[src/rtl/svo_tmds_enc_pkg.sv]
// Shared constants and helpers for the TMDS/HDMI channel encoder:
// mode encodings, control tokens, TERC4 symbols, guard-band words and popcount.
package svo_tmds_pkg;

    // Shared mode select encodings
    localparam logic [2:0] MODE_CTRL   = 3'd0;
    localparam logic [2:0] MODE_VIDEO  = 3'd1;
    localparam logic [2:0] MODE_VGUARD = 3'd2;
    localparam logic [2:0] MODE_DATA   = 3'd3;
    localparam logic [2:0] MODE_DGUARD = 3'd4;

    // Control-period tokens, indexed by {C1,C0}; bit0 is transmitted first
    localparam logic [9:0] CTRL_TOKEN_00 = 10'h354;
    localparam logic [9:0] CTRL_TOKEN_01 = 10'h0AB;
    localparam logic [9:0] CTRL_TOKEN_10 = 10'h154;
    localparam logic [9:0] CTRL_TOKEN_11 = 10'h2AB;

    // Guard-band words: pattern A on lanes 0/2 (mod 3), pattern B on lane 1
    localparam logic [9:0] GUARD_PAT_A = 10'h0CD;
    localparam logic [9:0] GUARD_PAT_B = 10'h332;

    // TERC4 symbols indexed by the 4-bit data nibble, stored as dout[9:0]
    // (the published table lists q_out[0:9], so each entry is bit-reversed)
    localparam logic [9:0] TERC4_TABLE [16] = '{
        10'h0E5, 10'h319, 10'h09D, 10'h11D,
        10'h23A, 10'h1E2, 10'h1C6, 10'h0F2,
        10'h0CD, 10'h272, 10'h0E6, 10'h18D,
        10'h1C5, 10'h239, 10'h31A, 10'h30D
    };

    // Stage-2 DC-balance decision for a video symbol
    typedef enum logic [1:0] {
        DC_NEUTRAL,
        DC_INVERT,
        DC_PASS
    } dc_case_e;

    function automatic logic [3:0] popcount8(input logic [7:0] v);
        logic [3:0] n;
        n = '0;
        for (int unsigned i = 0; i < 8; i++) begin
            n = n + {3'b000, v[i]};
        end
        return n;
    endfunction

    function automatic logic [9:0] ctrl_token(input logic [1:0] c);
        logic [9:0] t;
        case (c)
            2'b00:   t = CTRL_TOKEN_00;
            2'b01:   t = CTRL_TOKEN_01;
            2'b10:   t = CTRL_TOKEN_10;
            default: t = CTRL_TOKEN_11;
        endcase
        return t;
    endfunction

    function automatic logic [9:0] terc4(input logic [3:0] nib);
        return TERC4_TABLE[nib];
    endfunction

endpackage

[src/rtl/svo_tmds_enc_lane.sv]
// One TMDS lane: mode multiplexer, DVI 8b/10b encoder with running disparity,
// and the encode register that feeds the shared retiming chain.
module svo_tmds_lane
    import svo_tmds_pkg::*;
#(
    parameter int unsigned LANE_IDX = 0
) (
    input  logic       i_clk,
    input  logic       i_resetn,
    input  logic [2:0] i_mode,
    input  logic [1:0] i_ctrl,
    input  logic [7:0] i_din,
    input  logic [3:0] i_aux,
    output logic [9:0] o_sym
);

    localparam int unsigned GUARD_PHASE = LANE_IDX % 3;

    logic [3:0]        w_din_ones;
    logic              w_use_xnor;
    logic [8:0]        w_qm;
    logic [3:0]        w_qm_ones;
    logic signed [5:0] w_qm_bal;
    dc_case_e          w_dc_case;
    logic [9:0]        w_video_sym;
    logic signed [5:0] w_cnt_next;
    logic [9:0]        w_sym;
    logic signed [5:0] r_cnt;
    logic [9:0]        r_sym;

    assign w_din_ones = popcount8(i_din);
    assign w_use_xnor = (w_din_ones > 4'd4) || ((w_din_ones == 4'd4) && !i_din[0]);

    // Transition minimisation: chain each input bit through XOR or XNOR
    always_comb begin : qm_chain
        logic [8:0] v_qm;
        v_qm    = '0;
        v_qm[0] = i_din[0];
        for (int unsigned i = 1; i < 8; i++) begin
            v_qm[i] = w_use_xnor ? ~(v_qm[i-1] ^ i_din[i]) : (v_qm[i-1] ^ i_din[i]);
        end
        v_qm[8] = ~w_use_xnor;
        w_qm    = v_qm;
    end

    // N1q - N0q over q_m[7:0], i.e. 2*ones - 8, range -8..+8
    assign w_qm_ones = popcount8(w_qm[7:0]);
    assign w_qm_bal  = $signed({1'b0, w_qm_ones, 1'b0}) - 6'sd8;

    // Select the DC-balance case; with both values non-zero, matching signs mean invert
    always_comb begin
        w_dc_case = DC_PASS;
        if ((r_cnt == 6'sd0) || (w_qm_bal == 6'sd0)) begin
            w_dc_case = DC_NEUTRAL;
        end else if (r_cnt[5] == w_qm_bal[5]) begin
            w_dc_case = DC_INVERT;
        end
    end

    // Form the video symbol and the updated running disparity
    always_comb begin
        w_video_sym = '0;
        w_cnt_next  = r_cnt;
        case (w_dc_case)
            DC_NEUTRAL: begin
                w_video_sym = {~w_qm[8], w_qm[8], (w_qm[8] ? w_qm[7:0] : ~w_qm[7:0])};
                w_cnt_next  = w_qm[8] ? (r_cnt + w_qm_bal) : (r_cnt - w_qm_bal);
            end
            DC_INVERT: begin
                w_video_sym = {1'b1, w_qm[8], ~w_qm[7:0]};
                w_cnt_next  = r_cnt + (w_qm[8] ? 6'sd2 : 6'sd0) - w_qm_bal;
            end
            default: begin
                w_video_sym = {1'b0, w_qm[8], w_qm[7:0]};
                w_cnt_next  = r_cnt - (w_qm[8] ? 6'sd0 : 6'sd2) + w_qm_bal;
            end
        endcase
    end

    // Per-mode symbol selection; illegal modes fall back to control tokens
    always_comb begin
        w_sym = ctrl_token(i_ctrl);
        case (i_mode)
            MODE_CTRL:   w_sym = ctrl_token(i_ctrl);
            MODE_VIDEO:  w_sym = w_video_sym;
            MODE_VGUARD: w_sym = (GUARD_PHASE == 1) ? GUARD_PAT_B : GUARD_PAT_A;
            MODE_DATA:   w_sym = terc4(i_aux);
            MODE_DGUARD: w_sym = (LANE_IDX == 0) ? terc4({2'b11, i_ctrl}) : GUARD_PAT_B;
            default:     w_sym = ctrl_token(i_ctrl);
        endcase
    end

    // Encode register and disparity counter; any non-video symbol clears the counter
    always_ff @(posedge i_clk or negedge i_resetn) begin
        if (!i_resetn) begin
            r_sym <= CTRL_TOKEN_00;
            r_cnt <= '0;
        end else begin
            r_sym <= w_sym;
            r_cnt <= (i_mode == MODE_VIDEO) ? w_cnt_next : '0;
        end
    end

    assign o_sym = r_sym;

endmodule

[src/rtl/svo_tmds_enc.sv]
// Multi-lane TMDS/HDMI channel encoder: CHANNELS encoder lanes sharing one mode
// select, followed by a PIPE_STAGES-deep retiming chain and a sticky mode error flag.
module svo_tmds_enc
    import svo_tmds_pkg::*;
#(
    parameter int unsigned CHANNELS    = 3,
    parameter int unsigned PIPE_STAGES = 2
) (
    input  logic                    clk,
    input  logic                    resetn,
    input  logic [2:0]              mode,
    input  logic [2*CHANNELS-1:0]   ctrl,
    input  logic [8*CHANNELS-1:0]   din,
    input  logic [4*CHANNELS-1:0]   aux,
    output logic [10*CHANNELS-1:0]  dout,
    output logic                    mode_err
);

    localparam logic [10*CHANNELS-1:0] RESET_WORD = {CHANNELS{CTRL_TOKEN_00}};

    logic [10*CHANNELS-1:0] w_enc;
    logic                   r_mode_err;

    for (genvar gi = 0; gi < CHANNELS; gi++) begin : g_lane
        svo_tmds_lane #(
            .LANE_IDX (gi)
        ) u_lane (
            .i_clk    (clk),
            .i_resetn (resetn),
            .i_mode   (mode),
            .i_ctrl   (ctrl[2*gi +: 2]),
            .i_din    (din[8*gi +: 8]),
            .i_aux    (aux[4*gi +: 4]),
            .o_sym    (w_enc[10*gi +: 10])
        );
    end

    if (PIPE_STAGES == 0) begin : g_no_pipe
        assign dout = w_enc;
    end else begin : g_pipe
        logic [10*CHANNELS-1:0] r_pipe [PIPE_STAGES];

        // Retiming delay chain; every stage resets to the CTRL 00 token on all lanes
        always_ff @(posedge clk or negedge resetn) begin
            if (!resetn) begin
                for (int unsigned s = 0; s < PIPE_STAGES; s++) begin
                    r_pipe[s] <= RESET_WORD;
                end
            end else begin
                r_pipe[0] <= w_enc;
                for (int unsigned s = 1; s < PIPE_STAGES; s++) begin
                    r_pipe[s] <= r_pipe[s-1];
                end
            end
        end

        assign dout = r_pipe[PIPE_STAGES-1];
    end

    // Sticky flag for any sampled mode above DGUARD; only reset clears it
    always_ff @(posedge clk or negedge resetn) begin
        if (!resetn) begin
            r_mode_err <= 1'b0;
        end else if (mode > MODE_DGUARD) begin
            r_mode_err <= 1'b1;
        end
    end

    assign mode_err = r_mode_err;

endmodule

[config.mk]
export PLATFORM = asap7
export DESIGN_NAME = svo_tmds_enc
export DESIGN_NICKNAME = d
export VERILOG_FILES = /design/src/rtl/svo_tmds_enc_pkg.sv /design/src/rtl/svo_tmds_enc_lane.sv /design/src/rtl/svo_tmds_enc.sv
export SDC_FILE = /design/constraint.sdc
export NUM_CORES = 1
export LEC_CHECK = 0
export ABC_AREA = 1
export BUFFER_PORTS_ARGS = -buffer_cell BUFx3_ASAP7_75t_R
export CORE_MARGIN = 1
export CORE_UTILIZATION = 47
export CORNER = BC
export DETAILED_ROUTE_END_ITERATION = 7
export GPL_TIMING_DRIVEN = 1
export HOLD_SLACK_MARGIN = 10.0
export PLACE_DENSITY = 0.67
export RECOVER_POWER = 100
export SYNTH_ARGS = -nofsm -noshare
export SYNTH_HDL_FRONTEND = slang
export SYNTH_HIERARCHICAL = 1
export SYNTH_MINIMUM_KEEP_SIZE = 0
export SYNTH_SLANG_ARGS = --single-unit
[constraint.sdc]
# times in ps, capacitances in fF
create_clock -name clk -period 2460 [get_ports clk]
set_input_delay 738 -clock clk [delete_from_list [all_inputs] [get_ports clk]]
set_output_delay 738 -clock clk [all_outputs]
set_load 2 [all_outputs]
# Word-level counts from Yosys, hierarchy flattened
# Memory sizes are Yosys's and may differ from the RTL's.
# Index checks and enable logic that the tools add are counted.
classes:
  n_addsub: 63
  order_cmp: 8
  n_eq_ne: 19
  n_mux: 62
  bitwise: 52
  reduce_logical: 25
op_table:
  columns: ["op", "n"]
  rows:
  - ["adder 4 x 1 -> 4 bit", 36]
  - ["case mux 10 bit (3 select lines)", 4]
  - ["two-way mux 10 bit", 8]
  - ["case mux 10 bit (4 select lines)", 2]
  - ["case mux 10 bit (2 select lines)", 3]
  - ["adder 6 bit", 9]
  - ["subtractor 6 bit", 9]
  - ["zero test 6 bit", 6]
  - ["two-way mux 6 bit", 6]
  - ["case mux 6 bit (2 select lines)", 3]
  - ["two-way mux 2 bit", 12]
  - ["two-way mux 8 bit", 3]
  - ["NOT 1 bit", 24]
  - ["NOT 8 bit", 3]
  - ["two-way mux 1 bit", 21]
  - ["bitwise XOR 1 bit", 21]
  - [">= comparator 5 bit (second input constant)", 4]
  - ["NOT 4 -> 5 bit", 4]
  - ["subtractor 5 x 4 -> 6 bit (second input constant)", 3]
  - ["adder 1 x 1 -> 2 bit", 6]
  - ["== test 2 x 1 -> 1 bit (second input constant)", 6]
  - ["== test 4 x 3 -> 1 bit (second input constant)", 3]
  - ["> comparator 4 x 3 -> 1 bit (second input constant)", 3]
  - ["zero test 2 bit", 6]
  - ["10 further kinds", 24]
totals:
  ff_bits: 109
  mem_bits_ro: 640
  input_bits: 47
  output_inout_bits: 31
  elab_cells: 242
  memories: 4
memory_table:
  columns: ["name", "words", "width", "rd", "rd_clocked_by_memory_dff", "wr", "line_no", "rtl"]
  rows:
  - ["(name not given)", 16, 10, 1, 0, 0, "svo_tmds_enc_pkg.sv:59", "return TERC4_TABLE[nib];"]
  - ["(name not given)", 16, 10, 1, 0, 0, "svo_tmds_enc_pkg.sv:59", null]
  - ["(name not given)", 16, 10, 1, 0, 0, "svo_tmds_enc_pkg.sv:59", null]
  - ["(name not given)", 16, 10, 1, 0, 0, "svo_tmds_enc_pkg.sv:59", null]

# Logic depth before layout (Yosys ltp)
# Gate-level depths: netlist (run 1).
depth:
  ltp_word: 37
  mapped_depth: 28
  ltp_nobuf: 28

# Modules after synthesis
# The synthesis (run 1) kept the hierarchy.
modules_own_cells:
  columns: ["mod", "n_inst", "cells_each", "area_per_inst_um2", "seq_area_each_um2"]
  rows:
  - ["svo_tmds_lane (g_lane[2].u_lane)", 1, 339, 39.118, 6.065]
  - ["svo_tmds_lane (g_lane[0].u_lane)", 1, 336, 38.039, 6.065]
  - ["svo_tmds_lane (g_lane[1].u_lane)", 1, 311, 35.663, 6.065]
  - ["svo_tmds_enc", 1, 155, 28.285, 23.124]

# Worst setup path before layout (run 1)
# No wires, ideal clock.
synth_timing:
  path_type: "input port to flip-flop"
  from: "input din[8]"
  to: "register g_lane[1].u_lane.r_cnt[5]"
  setup_ps: 15.8
  t_arrival_ps: 1352.5
  required_ps: 2444.2
  slack_ps: 1091.7
  cell_stages: 28
  path_buffers: 1
  path_cell_list: "BUFx6f -> INVx1 -> FAx1 -> INVx1 -> FAx1 -> NOR2x1 -> AOI21x1 -> NAND2x1 -> NAND2x2 -> NOR2x2 -> XOR2x2 -> FAx1 -> INVx1 -> FAx1 -> FAx1 -> INVx1 -> NAND3x1 -> NOR2x1 -> OAI21x1 -> NAND2x1 -> XNOR2x2 -> FAx1 -> FAx1 -> XOR2x2 -> AND2x2 -> NOR2x1 -> AOI21x1 -> AOI21x1"
synth_via:
  elab_chain_len: 37
  word_cells_on_any_way: 59
  cone_classes: "21 x add/sub; 1 x order compare; 3 x eq/ne; 14 x mux; 14 x bitwise; 6 x reduce/logical"
synth_lines:
  columns: ["item", "line_no", "rtl"]
  rows:
  - ["from (decl)", "svo_tmds_enc.sv:13", "input logic [8*CHANNELS-1:0] din,"]
  - ["branches (longest 35 deep; another with adder 4 x 1 -> 4 bit)", null, null]
  - ["case mux 6 bit (2 select lines) *", "svo_tmds_enc_lane.sv:64", "case (w_dc_case)"]
  - ["two-way mux 6 bit *", "svo_tmds_enc_lane.sv:100", "r_cnt <= (i_mode == MODE_VIDEO) ? w_cnt_next : '0;"]
  - ["to (signal assigned)", "svo_tmds_enc_lane.sv:100", null]
  - ["to (decl)", "svo_tmds_enc_lane.sv:28", "logic signed [5:0] r_cnt;"]
# Mark *: on every way between the ends.
# A chain may end at the register's enable or synchronous reset.

# Final worst setup path (run 1)
layout_timing:
  from: "input din[16]"
  to: "register g_lane[2].u_lane.r_cnt[5]"
layout_via:
  elab_chain_len: 37
  word_cells_on_any_way: 59
  cone_classes: "21 x add/sub; 1 x order compare; 3 x eq/ne; 14 x mux; 14 x bitwise; 6 x reduce/logical"
layout_lines:
  columns: ["item", "line_no"]
  rows:
  - ["branches (longest 35 deep; another with adder 4 x 1 -> 4 bit)", null]
  - ["case mux 6 bit (2 select lines) *", "svo_tmds_enc_lane.sv:64"]
  - ["two-way mux 6 bit *", "svo_tmds_enc_lane.sv:100"]
  - ["to (signal assigned)", "svo_tmds_enc_lane.sv:100"]
  - ["to (decl)", "svo_tmds_enc_lane.sv:28"]
# Marks and branches as above.

==> summary.txt, run 1 <==
Timing
  – Actual slew at the worst max-slew pin: 241 ps
  – Tmin final: 1437 ps
  – Setup TNS Final: 0 ps
  – Endpoints failing setup: 0
  – Final hold violations: 0
  – Worst Skew: 4.35 ps
  – Crit share post-route: 58.4%
  – Max-slew violation count: 0
  – Unrepaired setup endpoints after global routing: no
  – Max_slew headroom: 24.7%
  – Fmax: 696 MHz

Critical path
  – Crit path launch type: input port
  – Crit path max fanout: 9
  – Crit. End Element: flip-flop
  – Worst EP arrival: 1474 ps
  – WP data required: 2497 ps
  – Critical path class: input port to flip-flop

Synthesis
  – Mapped cell area: 141 um^2
  – Library cells used by synthesis: 48
  – Simple-Gate Fraction of Synth Area: 22.1%
  – Adder-Cell Fraction of Synth Area: 6.17%
  – Ys Warns: 35
  – Dominant combinational cell family by area after synthesis: simple AND/OR/NAND/NOR gates
  – Xor and xnor area share after synthesis: 8.70%
  – Cells after synthesis: 1141
  – Yosys reg bits: 109
  – Main synth FF type: DFFASRHQNx1
  – Sequential fraction of the synthesis area: 29.3%
  – Avg Cell Area, Syn: 0.124 um^2
  – Async set-reset flop share out of synthesis: 100%
  – Compound-Gate Fraction of Synth Area: 21.5%

Routing
  – Iteration-0 DRC Markers: 204
  – DR DRC count: 0
  – Routed vias/inst: 6.34
  – 1st-pass router iterations: 4
  – Detail Route Antenna Nets: 0
  – Per-cell routed wire length: 1.64 um
  – Routed wire length: 2.32 mm
  – Vias: 8980

Placed design
  – Detail Placement HPWL: 1.98 mm
  – Final Wtd Congestion: 0.571
  – Port Buffers: 77

CTS
  – H-tree levels: 3
  – # Post-CTS Setup Buffers: 0
  – Worst-path clk slew: 24 ps
  – Hold-fix buffers, CTS: 0
  – CTS Root Cell: BUFx4
  – CTS tree: done
  – Post-CTS resize count: 0
  – Clock Path Buffers: 2
  – Sink Count: 109
  – Total CTS buffers: 9
  – Later-pin clock latency in the skew report: 52 ps

Die
  – # IOs: 78
  – Initial Util: 48.0%
  – Core ar.: 294 um^2
  – Chip height: 19.3 um
  – Total Die Area: 373 um^2
  – Die width: 19.3 um
  – Row cnt: 63

Global routing
  – Pin count of the biggest net entering global routing: 61
  – Vias in the first global route: 8390
  – GR Util M2: 18.3%
  – First-pass GRT wire length: 3.92 mm
  – GR peak layer: M2
  – Tot GR Track Use: 7.96%
  – M4 Usage GRT: 1.79%
  – M3 Use GR: 17.1%
  – Total gr overflow: 0

Layout
  – ANT cells: 0
  – Area delta synth->final: 7.95%
  – Fin nets: 1374
  – Share of layout cells above drive strength 1: 21.7%
  – Layout fillers: 1639

Status
  – Outcome: completed

Job
  – Number of max-cap violations: 0

Min path
  – Min-Delay Path Class: flip-flop to flip-flop
[cells in the final DEF, fill, tap and decap left out, types with 3 or more instances in the layout]
cell type / synthesis / routed
INVx2: 8 / 7
OA21x2: 23 / 23
INVx3: 5 / 5
FAx1: 42 / 42
BUFx3: 1 / 39
NOR2x1: 82 / 88
AOI22x1: 6 / 6
OR5x1: 3 / 3
XOR2x1: 5 / 5
NOR2x2: 18 / 12
AOI21x1: 81 / 81
INVx4: 5 / 5
INVx5: 1 / 3
INVx1: 254 / 257
OA211x2: 7 / 7
NAND2x2: 22 / 10
AO221x1: 5 / 5
NOR3x1: 4 / 4
AND2x4: 4 / 4
OR2x2: 4 / 4
TIEHIx1: 4 / 109
AO21x1: 55 / 55
AO32x1: 3 / 3
XNOR2x2: 10 / 10
BUFx4: 0 / 9
NAND2x1: 101 / 113
XOR2x2: 60 / 60
AND2x2: 33 / 33
OAI21x1: 75 / 75
NAND3x1: 9 / 9
AO22x1: 4 / 4
OAI22x1: 5 / 5
BUFx2: 37 / 39
AND3x1: 29 / 29
DFFASRHQNx1: 109 / 109
[final timing paths]
check	start	to	slack, ps	depth (start not counted)
worst max-delay path	din[16]	g_lane[2].u_lane/r_cnt[5]	1023	27
worst min-delay path	g_lane[1].u_lane/o_sym[3]	g_pipe.r_pipe[43]	27	1
worst max register to register	g_lane[2].u_lane/r_cnt[1]	g_lane[2].u_lane/r_cnt[3]	2124	7
worst min register to register	g_lane[1].u_lane/o_sym[3]	g_pipe.r_pipe[43]	27	1
max in group asynchronous	resetn	dout[9]	1528	2
min in group asynchronous	resetn	dout[13]	715	1
[metrics by stage]
step / instance area (um^2) / hold slack, ps / instances / utilization, % / worst slack, ps
floorplan: 146 / 30.8 / 1246 / - / 1092
global placement: 152 / 30.9 / 1400 / 51.6 / 1021
global route: 152 / 27.7 / 1416 / 51.8 / 995
finish: 152 / 27.4 / 1416 / 51.8 / 1023
CTS: 154 / 27.8 / 1416 / 52.4 / 1060
detailed placement: 152 / 31.1 / 1400 / 51.6 / 1005
[state kept, by name (all words and copies together) (netlist names)]
register and cells:
g_lane.u_lane/o_sym 30, g_lane.u_lane/r_cnt 18, g_pipe.r_pipe 30, mode_err 1, dout 30
[synth_stat cells (5+ instances only)]
cell type	n	area, um^2
FAx1	42	8.57
AOI22x1	6	0.875
NOR2x1	82	7.17
NAND3x1	9	1.44
OA21x2	23	2.35
AND2x2	33	2.89
NAND2x2	22	3.21
INVx1	254	11.1
DFFASRHQNx1	109	41.3
INVx2	8	0.467
OAI22x1	5	0.729
NOR2x2	18	2.62
INVx4	5	0.437
NAND2x1	101	8.84
BUFx2	37	2.70
XOR2x1	5	0.875
XNOR2x2	10	1.60
AND3x1	29	2.54
OAI21x1	75	8.75
AO221x1	5	0.729
XOR2x2	60	9.62
AO21x1	55	4.81
OA211x2	7	0.816
BUFx6f	9	1.31
INVx3	5	0.365
AOI21x1	81	9.45
[layer usage]
layer,wire [um],vias to the layer above
M5,48,0
M2,885,5049
M3,1230,327
M1,-,3559
M6,0,0
M7,0,-
M4,148,45
[kinds of logic after synthesis]
kind of cell / count (synthesis)
DFF: 109
other: 4
xor gates and xnor gates: 76
adders and majority gates: 43
and+or+nand+nor: 314
AOI/OAI and AO/OA: 270
buffers and inverters: 325
[layout make-up]
| type | count | area [um^2] | area share (%) |
|---|---|---|---|
| Inverter | 275 | 12.6 | 8.29 |
| Clock buffer | 9 | 0.919 | 0.603 |
| Timing Repair Buffer | 78 | 6.25 | 4.11 |
| Tap cell | 126 | 3.67 | 2.41 |
| Tie cell | 109 | 4.77 | 3.13 |
| Clock inverter | 7 | 1.36 | 0.890 |
| Multi-Input combinational cell | 703 | 81.4 | 53.4 |
| Sequential cell | 109 | 41.3 | 27.1 |
[worst max-delay path, stage by stage]
cell and delay, ps:
BUFx2 26, FAx1 67, FAx1 90, AND2x2 24
INVx1 11, AOI21x1 10, NAND2x1 25, NAND2x1 37
XOR2x2 41, FAx1 43, INVx1 12, FAx1 22
FAx1 67, INVx1 22, AND2x4 17, INVx1 6
NAND2x1 25, INVx3 10, NOR2x1 22, XOR2x2 33
FAx1 21, FAx1 26, XOR2x2 30, NOR2x1 10
NOR3x1 12, AOI21x1 10, AOI21x1 9
Power of run 1 is left out: the tool's default activity adds up to more than one toggle a clock period on the data nets, which glitch-free logic cannot reach.
==> run 2, diff against run 1 <==
--- a/config.mk
+++ b/config.mk
@@ -13,7 +13,7 @@
 export DETAILED_ROUTE_END_ITERATION = 7
 export GPL_TIMING_DRIVEN = 1
 export HOLD_SLACK_MARGIN = 10.0
-export PLACE_DENSITY = 0.67
+export PLACE_DENSITY = 0.69
 export RECOVER_POWER = 100
 export SYNTH_ARGS = -nofsm -noshare
 export SYNTH_HDL_FRONTEND = slang
==> constraint.sdc (replaced) <==
# times in ps, capacitances in fF
create_clock -name clk -period 1320 [get_ports clk]
set_input_delay 396 -clock clk [delete_from_list [all_inputs] [get_ports clk]]
set_output_delay 396 -clock clk [all_outputs]
set_load 2 [all_outputs]
==> run 2 against run 1 <==
  * Sequential share of layout area down 0.054 points
  * Non-clock buffer count unchanged
  * Routed wire length up 0.35%
  * Core utilization up 0.10 points
  * Final cell count unchanged
  * Critical path type unchanged
==> summary.txt, run 2 (synthesis results as in run 1) <==
Status
  – Outcome: completed (unchanged)

Min path
  – Min-Delay Path Class: flip-flop to flip-flop (unchanged)

Timing
  – Max-slew violation count: 0 (unchanged)
  – Final hold violations: 0 (unchanged)
  – Worst Skew: 6.66 ps (was 4.35 ps)
  – Endpoints failing setup: 0 (unchanged)
  – Max_slew headroom: 25.8% (was 24.7%)
  – Unrepaired setup endpoints after global routing: no (unchanged)
  – Actual slew at the worst max-slew pin: 238 ps (was 241 ps)
  – Crit share post-route: 82.6%
  – Fmax: 917 MHz
  – Tmin final: 1091 ps
  – Setup TNS Final: 0 ps (unchanged)

Routing
  – Routed vias/inst: 6.30 (was 6.34)
  – DR DRC count: 0 (unchanged)
  – Detail Route Antenna Nets: 0 (unchanged)
  – 1st-pass router iterations: 3 (was 4)
  – Per-cell routed wire length: 1.64 um (about the same)
  – Iteration-0 DRC Markers: 169 (was 204)
  – Routed wire length: 2.32 mm (about the same)
  – Vias: 8917 (was 8980)

Placed design
  – Detail Placement HPWL: 1.98 mm (about the same)
  – Port Buffers: 77 (unchanged)
  – Final Wtd Congestion: 0.570 (was 0.571)

Critical path
  – Slowest Stage Delay on Critical Path: 91 ps (was 90 ps)
  – Worst EP arrival: 1130 ps (was 1474 ps)
  – Critical path class: input port to flip-flop (unchanged)
  – Crit path max fanout: 9 (unchanged)
  – Slowest cell on crit path: FAx1 (unchanged)
  – Crit. End Element: flip-flop (unchanged)
  – Most frequent CP cell: FAx1 (unchanged)
  – WP data required: 1360 ps (was 2497 ps)
  – Crit path launch type: input port (unchanged)

Die
  – Die width: 19.3 um (unchanged)
  – Initial Util: 48.0% (unchanged)
  – Chip height: 19.3 um (unchanged)
  – Row cnt: 63 (unchanged)
  – # IOs: 78 (unchanged)
  – Core ar.: 294 um^2 (unchanged)
  – Total Die Area: 373 um^2 (unchanged)

Layout
  – Most frequent cells in the layout: INVx1, NAND2x1, DFFASRHQNx1, TIEHIx1, NOR2x1 (unchanged)
  – Share of layout cells above drive strength 1: 21.7% (unchanged)
  – ANT cells: 0 (unchanged)
  – Fin nets: 1374 (unchanged)
  – Area delta synth->final: 8.16% (was 7.95%)
  – Commonest non-fill, non-tap cell in the layout: INVx1 (unchanged)
  – Layout fillers: 1647 (was 1639)

CTS
  – H-tree levels: 3 (unchanged)
  – Worst-path clk slew: 31 ps (was 24 ps)
  – CTS tree: done (unchanged)
  – # Post-CTS Setup Buffers: 0 (unchanged)
  – Sink Count: 109 (unchanged)
  – CTS Root Cell: BUFx4 (unchanged)
  – Hold-fix buffers, CTS: 0 (unchanged)
  – Total CTS buffers: 9 (unchanged)
  – Clock Path Buffers: 2 (unchanged)
  – Later-pin clock latency in the skew report: 54 ps (was 52 ps)
  – Post-CTS resize count: 0 (unchanged)

Global routing
  – Pin count of the biggest net entering global routing: 62 (was 61)
  – Vias in the first global route: 8640 (was 8390)
  – Tot GR Track Use: 7.97% (was 7.96%)
  – First-pass GRT wire length: 3.93 mm (was 3.92 mm)
  – Total gr overflow: 0 (unchanged)

Job
  – Number of max-cap violations: 0 (unchanged)
run 2: routing by layer:
| layer | routed length [um] | track usage (%) | vias to the layer above |
|---|---|---|---|
| M2 | 863 | 17.5 | 4967 |
| M5 | 57 | 1.63 | 0 |
| M3 | 1250 | 17.8 | 340 |
| M7 | 0 | 0 | - |
| M1 | - | - | 3560 |
| M6 | 0 | 0 | 0 |
| M4 | 150 | 1.63 | 50 |
run 2: worst paths after layout:
check / cells after the start / end / startpoint / slack [ps]
worst min register to register: 1 / g_pipe.r_pipe[51] / g_lane[2].u_lane/o_sym[1] / 25
worst max-delay path: 27 / g_lane[2].u_lane/r_cnt[5] / din[16] / 229
max in group asynchronous: 2 / g_lane[0].u_lane/o_sym[2] / resetn / 734
min in group asynchronous: 1 / g_lane[1].u_lane/r_cnt[4] / resetn / 378
worst min-delay path: 1 / g_pipe.r_pipe[51] / g_lane[2].u_lane/o_sym[1] / 25
worst max register to register: 10 / g_lane[2].u_lane/r_cnt[5] / g_lane[2].u_lane/r_cnt[1] / 983
run 2: layout make-up:
| cell class | instances | area [um^2] | area share (%) |
|---|---|---|---|
| Multi-Input combinational cell | 703 | 81.4 | 53.3 |
| Clock buffer | 9 | 0.919 | 0.602 |
| Sequential cell | 109 | 41.3 | 27.1 |
| Timing Repair Buffer | 78 | 6.27 | 4.11 |
| Clock inverter | 7 | 1.65 | 1.08 |
| Inverter | 275 | 12.6 | 8.27 |
| Tap cell | 126 | 3.67 | 2.41 |
| Tie cell | 109 | 4.77 | 3.12 |
run 2: stage by stage:
step / setup WS [ps] / area (um^2) / utilization, % / instances / hold WS [ps]
4_1_cts: 265 / 154 / 52.5 / 1416 / 27.3
5_1_grt: 196 / 153 / 51.9 / 1416 / 27.4
2_1_floorplan: 294 / 146 / - / 1246 / 30.8
6_report: 229 / 153 / 51.9 / 1416 / 24.8
3_3_place_gp: 222 / 152 / 51.6 / 1400 / 31.0
3_5_place_dp: 210 / 152 / 51.6 / 1400 / 31.1
run 2: critical path: cells and delay by family:
family / cells / cell delay (ps)
and+or+nand+nor: 8 / 173
AOI/OAI and AO/OA: 3 / 29
buffers and inverters: 6 / 86
xor gates and xnor gates: 3 / 104
adders and majority gates: 7 / 336
Power of run 2 is left out for the same reason.
==> run 3, diff against run 2 <==
--- a/config.mk
+++ b/config.mk
@@ -5,7 +5,7 @@
 export SDC_FILE = /design/constraint.sdc
 export NUM_CORES = 1
 export LEC_CHECK = 0
-export ABC_AREA = 1
+export ABC_AREA = 0
 export BUFFER_PORTS_ARGS = -buffer_cell BUFx3_ASAP7_75t_R
 export CORE_MARGIN = 1
 export CORE_UTILIZATION = 47
@@ -13,7 +13,7 @@
 export DETAILED_ROUTE_END_ITERATION = 7
 export GPL_TIMING_DRIVEN = 1
 export HOLD_SLACK_MARGIN = 10.0
-export PLACE_DENSITY = 0.69
+export PLACE_DENSITY = 0.67
 export RECOVER_POWER = 100
 export SYNTH_ARGS = -nofsm -noshare
 export SYNTH_HDL_FRONTEND = slang
==> constraint.sdc (replaced) <==
# times in ps, capacitances in fF
create_clock -name clk -period 1050 [get_ports clk]
set_input_delay 315 -clock clk [delete_from_list [all_inputs] [get_ports clk]]
set_output_delay 315 -clock clk [all_outputs]
set_load 2 [all_outputs]
==> run 3 against run 2 <==
  * Hold slack improved by 3.2 ps
  * Critical endpoint is now g_lane[1].u_lane/r_cnt[5]
  * Design area shrank 5.5%
  * Clock-buffer cell count up 2
==> summary.txt, run 3 <==
Die
  – Row cnt: 61 (was 63)
  – Die width: 18.8 um (was 19.3 um)
  – Initial Util: 48.1% (was 48.0%)
  – # IOs: 78 (unchanged)
  – Core ar.: 276 um^2 (was 294 um^2)
  – Chip height: 18.8 um (was 19.3 um)
  – Total Die Area: 353 um^2 (was 373 um^2)

Timing
  – Crit share post-route: 94.4%
  – Tmin final: 991 ps
  – Hold WS: 28.0 ps (was 24.8 ps)
  – Worst setup margin: 59.3 ps (was 229 ps)
  – Setup TNS Final: 0 ps (unchanged)
  – Actual slew at the worst max-slew pin: 239 ps (was 238 ps)
  – Max-slew violation count: 0 (unchanged)
  – Unrepaired setup endpoints after global routing: no (unchanged)
  – Worst Skew: 4.34 ps (was 6.66 ps)
  – Final hold violations: 0 (unchanged)
  – Endpoints failing setup: 0 (unchanged)
  – Fmax: 1010 MHz
  – Max_slew headroom: 25.4% (was 25.8%)

Global routing
  – First-pass GRT wire length: 3.73 mm (was 3.93 mm)
  – Tot GR Track Use: 8.00% (was 7.97%)
  – Pin count of the biggest net entering global routing: 58 (was 62)
  – Vias in the first global route: 7939 (was 8640)
  – Total gr overflow: 0 (unchanged)

Synthesis
  – Adder-Cell Fraction of Synth Area: 8.05% (was 6.17%)
  – Async set-reset flop share out of synthesis: 100% (unchanged)
  – Top-count cell post-synth: INVx1 (unchanged)
  – Library cells used by synthesis: 50 (was 48)
  – Cells after synthesis: 1004 (was 1141)
  – Sequential fraction of the synthesis area: 31.2% (was 29.3%)
  – Share of Yosys cell area claimed by the top area cell type: 31.2% (was 29.3%)
  – Dominant combinational cell family by area after synthesis: compound AO/OA/AOI/OAI gates (was simple AND/OR/NAND/NOR gates)
  – Ranking of synthesized cells by area: DFFASRHQNx1, XNOR2x2, FAx1, INVx1, AO21x1 (was DFFASRHQNx1, INVx1, XOR2x2, AOI21x1, NAND2x1)
  – Simple-Gate Fraction of Synth Area: 17.6% (was 22.1%)
  – Synth area leader: DFFASRHQNx1 (unchanged)
  – Mapped cell area: 133 um^2 (was 141 um^2)
  – Main synth FF type: DFFASRHQNx1 (unchanged)
  – Commonest cells post-synth: INVx1, DFFASRHQNx1, XNOR2x2 (was INVx1, DFFASRHQNx1, NAND2x1)
  – Ys Warns: 35 (unchanged)
  – Avg Cell Area, Syn: 0.132 um^2 (was 0.124 um^2)
  – Compound-Gate Fraction of Synth Area: 18.5% (was 21.5%)
  – Yosys reg bits: 109 (unchanged)
  – Xor and xnor area share after synthesis: 14.0% (was 8.70%)

Critical path
  – Crit. End Element: flip-flop (unchanged)
  – Slowest cell on crit path: FAx1 (unchanged)
  – WP data required: 1088 ps (was 1360 ps)
  – Crit path max fanout: 8 (was 9)
  – Buf/Inv on CP: 5 (was 6)
  – CP top delay family: adder cells (unchanged)
  – Most frequent CP cell: FAx1 (unchanged)
  – Critical path class: input port to flip-flop (unchanged)
  – Crit path launch type: input port (unchanged)
  – Worst EP arrival: 1029 ps (was 1130 ps)
  – Slowest Stage Delay on Critical Path: 62 ps (was 91 ps)

Layout
  – Most frequent cells in the layout: INVx1, DFFASRHQNx1, TIEHIx1 (was INVx1, NAND2x1, DFFASRHQNx1, TIEHIx1, NOR2x1)
  – Fin nets: 1229 (was 1374)
  – ANT cells: 0 (unchanged)
  – Area delta synth->final: 8.85% (was 8.16%)
  – Commonest non-fill, non-tap cell in the layout: INVx1 (unchanged)
  – Share of layout cells above drive strength 1: 32.1% (was 21.7%)

CTS
  – CTS Root Cell: BUFx4 (unchanged)
  – Sink Count: 109 (unchanged)
  – Later-pin clock latency in the skew report: 52 ps (was 54 ps)
  – Total CTS buffers: 9 (unchanged)
  – CTS tree: done (unchanged)
  – # Post-CTS Setup Buffers: 0 (unchanged)
  – Hold-fix buffers, CTS: 0 (unchanged)
  – Post-CTS resize count: 0 (unchanged)
  – Clock Path Buffers: 2 (unchanged)
  – H-tree levels: 3 (unchanged)
  – Worst-path clk slew: 24 ps (was 31 ps)

Placed design
  – Worst slack at placement: 20.4 ps (was 210 ps)
  – Port Buffers: 77 (unchanged)
  – Final Wtd Congestion: 0.556 (was 0.570)
  – Detail Placement HPWL: 1.82 mm (was 1.98 mm)

Routing
  – Vias: 8550 (was 8917)
  – Iteration-0 DRC Markers: 291 (was 169)
  – DR DRC count: 0 (unchanged)
  – Per-cell routed wire length: 1.77 um (was 1.64 um)
  – Routed vias/inst: 6.75 (was 6.30)
  – 1st-pass router iterations: 4 (was 3)
  – Routed wire length: 2.24 mm (was 2.32 mm)
  – Detail Route Antenna Nets: 0 (unchanged)

Job
  – Number of max-cap violations: 0 (unchanged)

Status
  – Outcome: completed (unchanged)

Min path
  – Min-Delay Path Class: flip-flop to flip-flop (unchanged)
run 3: final cells by class:
| class | instances | area, um^2 |
|---|---|---|
| clock buffers | 11 | 1.27 |
| clock inverters | 5 | 1.01 |
| fillers | 1518 | 131 |
| inverters | 194 | 8.51 |
| multi-input cells | 632 | 77.0 |
| flip-flops and latches | 109 | 41.3 |
| well taps | 122 | 3.56 |
| tie cells | 109 | 4.77 |
| repair buffers | 85 | 6.84 |
run 3: final timing paths:
kind / cells past startpoint / to / slack, ps / from
worst max-delay path: 25 / g_lane[1].u_lane/r_cnt[5] / 59 / din[9]
min in group asynchronous: 1 / g_lane[2].u_lane/r_cnt[4] / 288 / resetn
worst min register to register: 1 / g_pipe.r_pipe[36] / 28 / g_lane[0].u_lane/o_sym[6]
worst max register to register: 8 / g_lane[2].u_lane/r_cnt[4] / 697 / g_lane[2].u_lane/r_cnt[1]
worst min-delay path: 1 / g_pipe.r_pipe[36] / 28 / g_lane[0].u_lane/o_sym[6]
max in group asynchronous: 2 / dout[16] / 528 / resetn
run 3: kinds of logic after synthesis:
| logic type | after synthesis |
|---|---|
| DFF | 109 |
| adders and majority gates | 58 |
| buffers and inverters | 259 |
| AOI/OAI and AO/OA | 208 |
| and+or+nand+nor | 252 |
| xor gates and xnor gates | 114 |
| other | 4 |
run 3: routing by layer:
metal | track usage, % | wire length [um]
M2 | 18.9 | 849
M3 | 16.8 | 1170
M4 | 1.64 | 176
M5 | 1.76 | 51
M6 | 0 | 0
M7 | 0 | 0
run 3: stage by stage:
stage,utilization (%),area [um^2],instances
final,52.3,144,1267
after CTS,52.6,145,1267
after global placement,51.8,143,1251
after detailed placement,51.8,143,1251
after global routing,52.3,144,1267
after floorplan,-,137,1109
Power of run 3 is left out for the same reason.
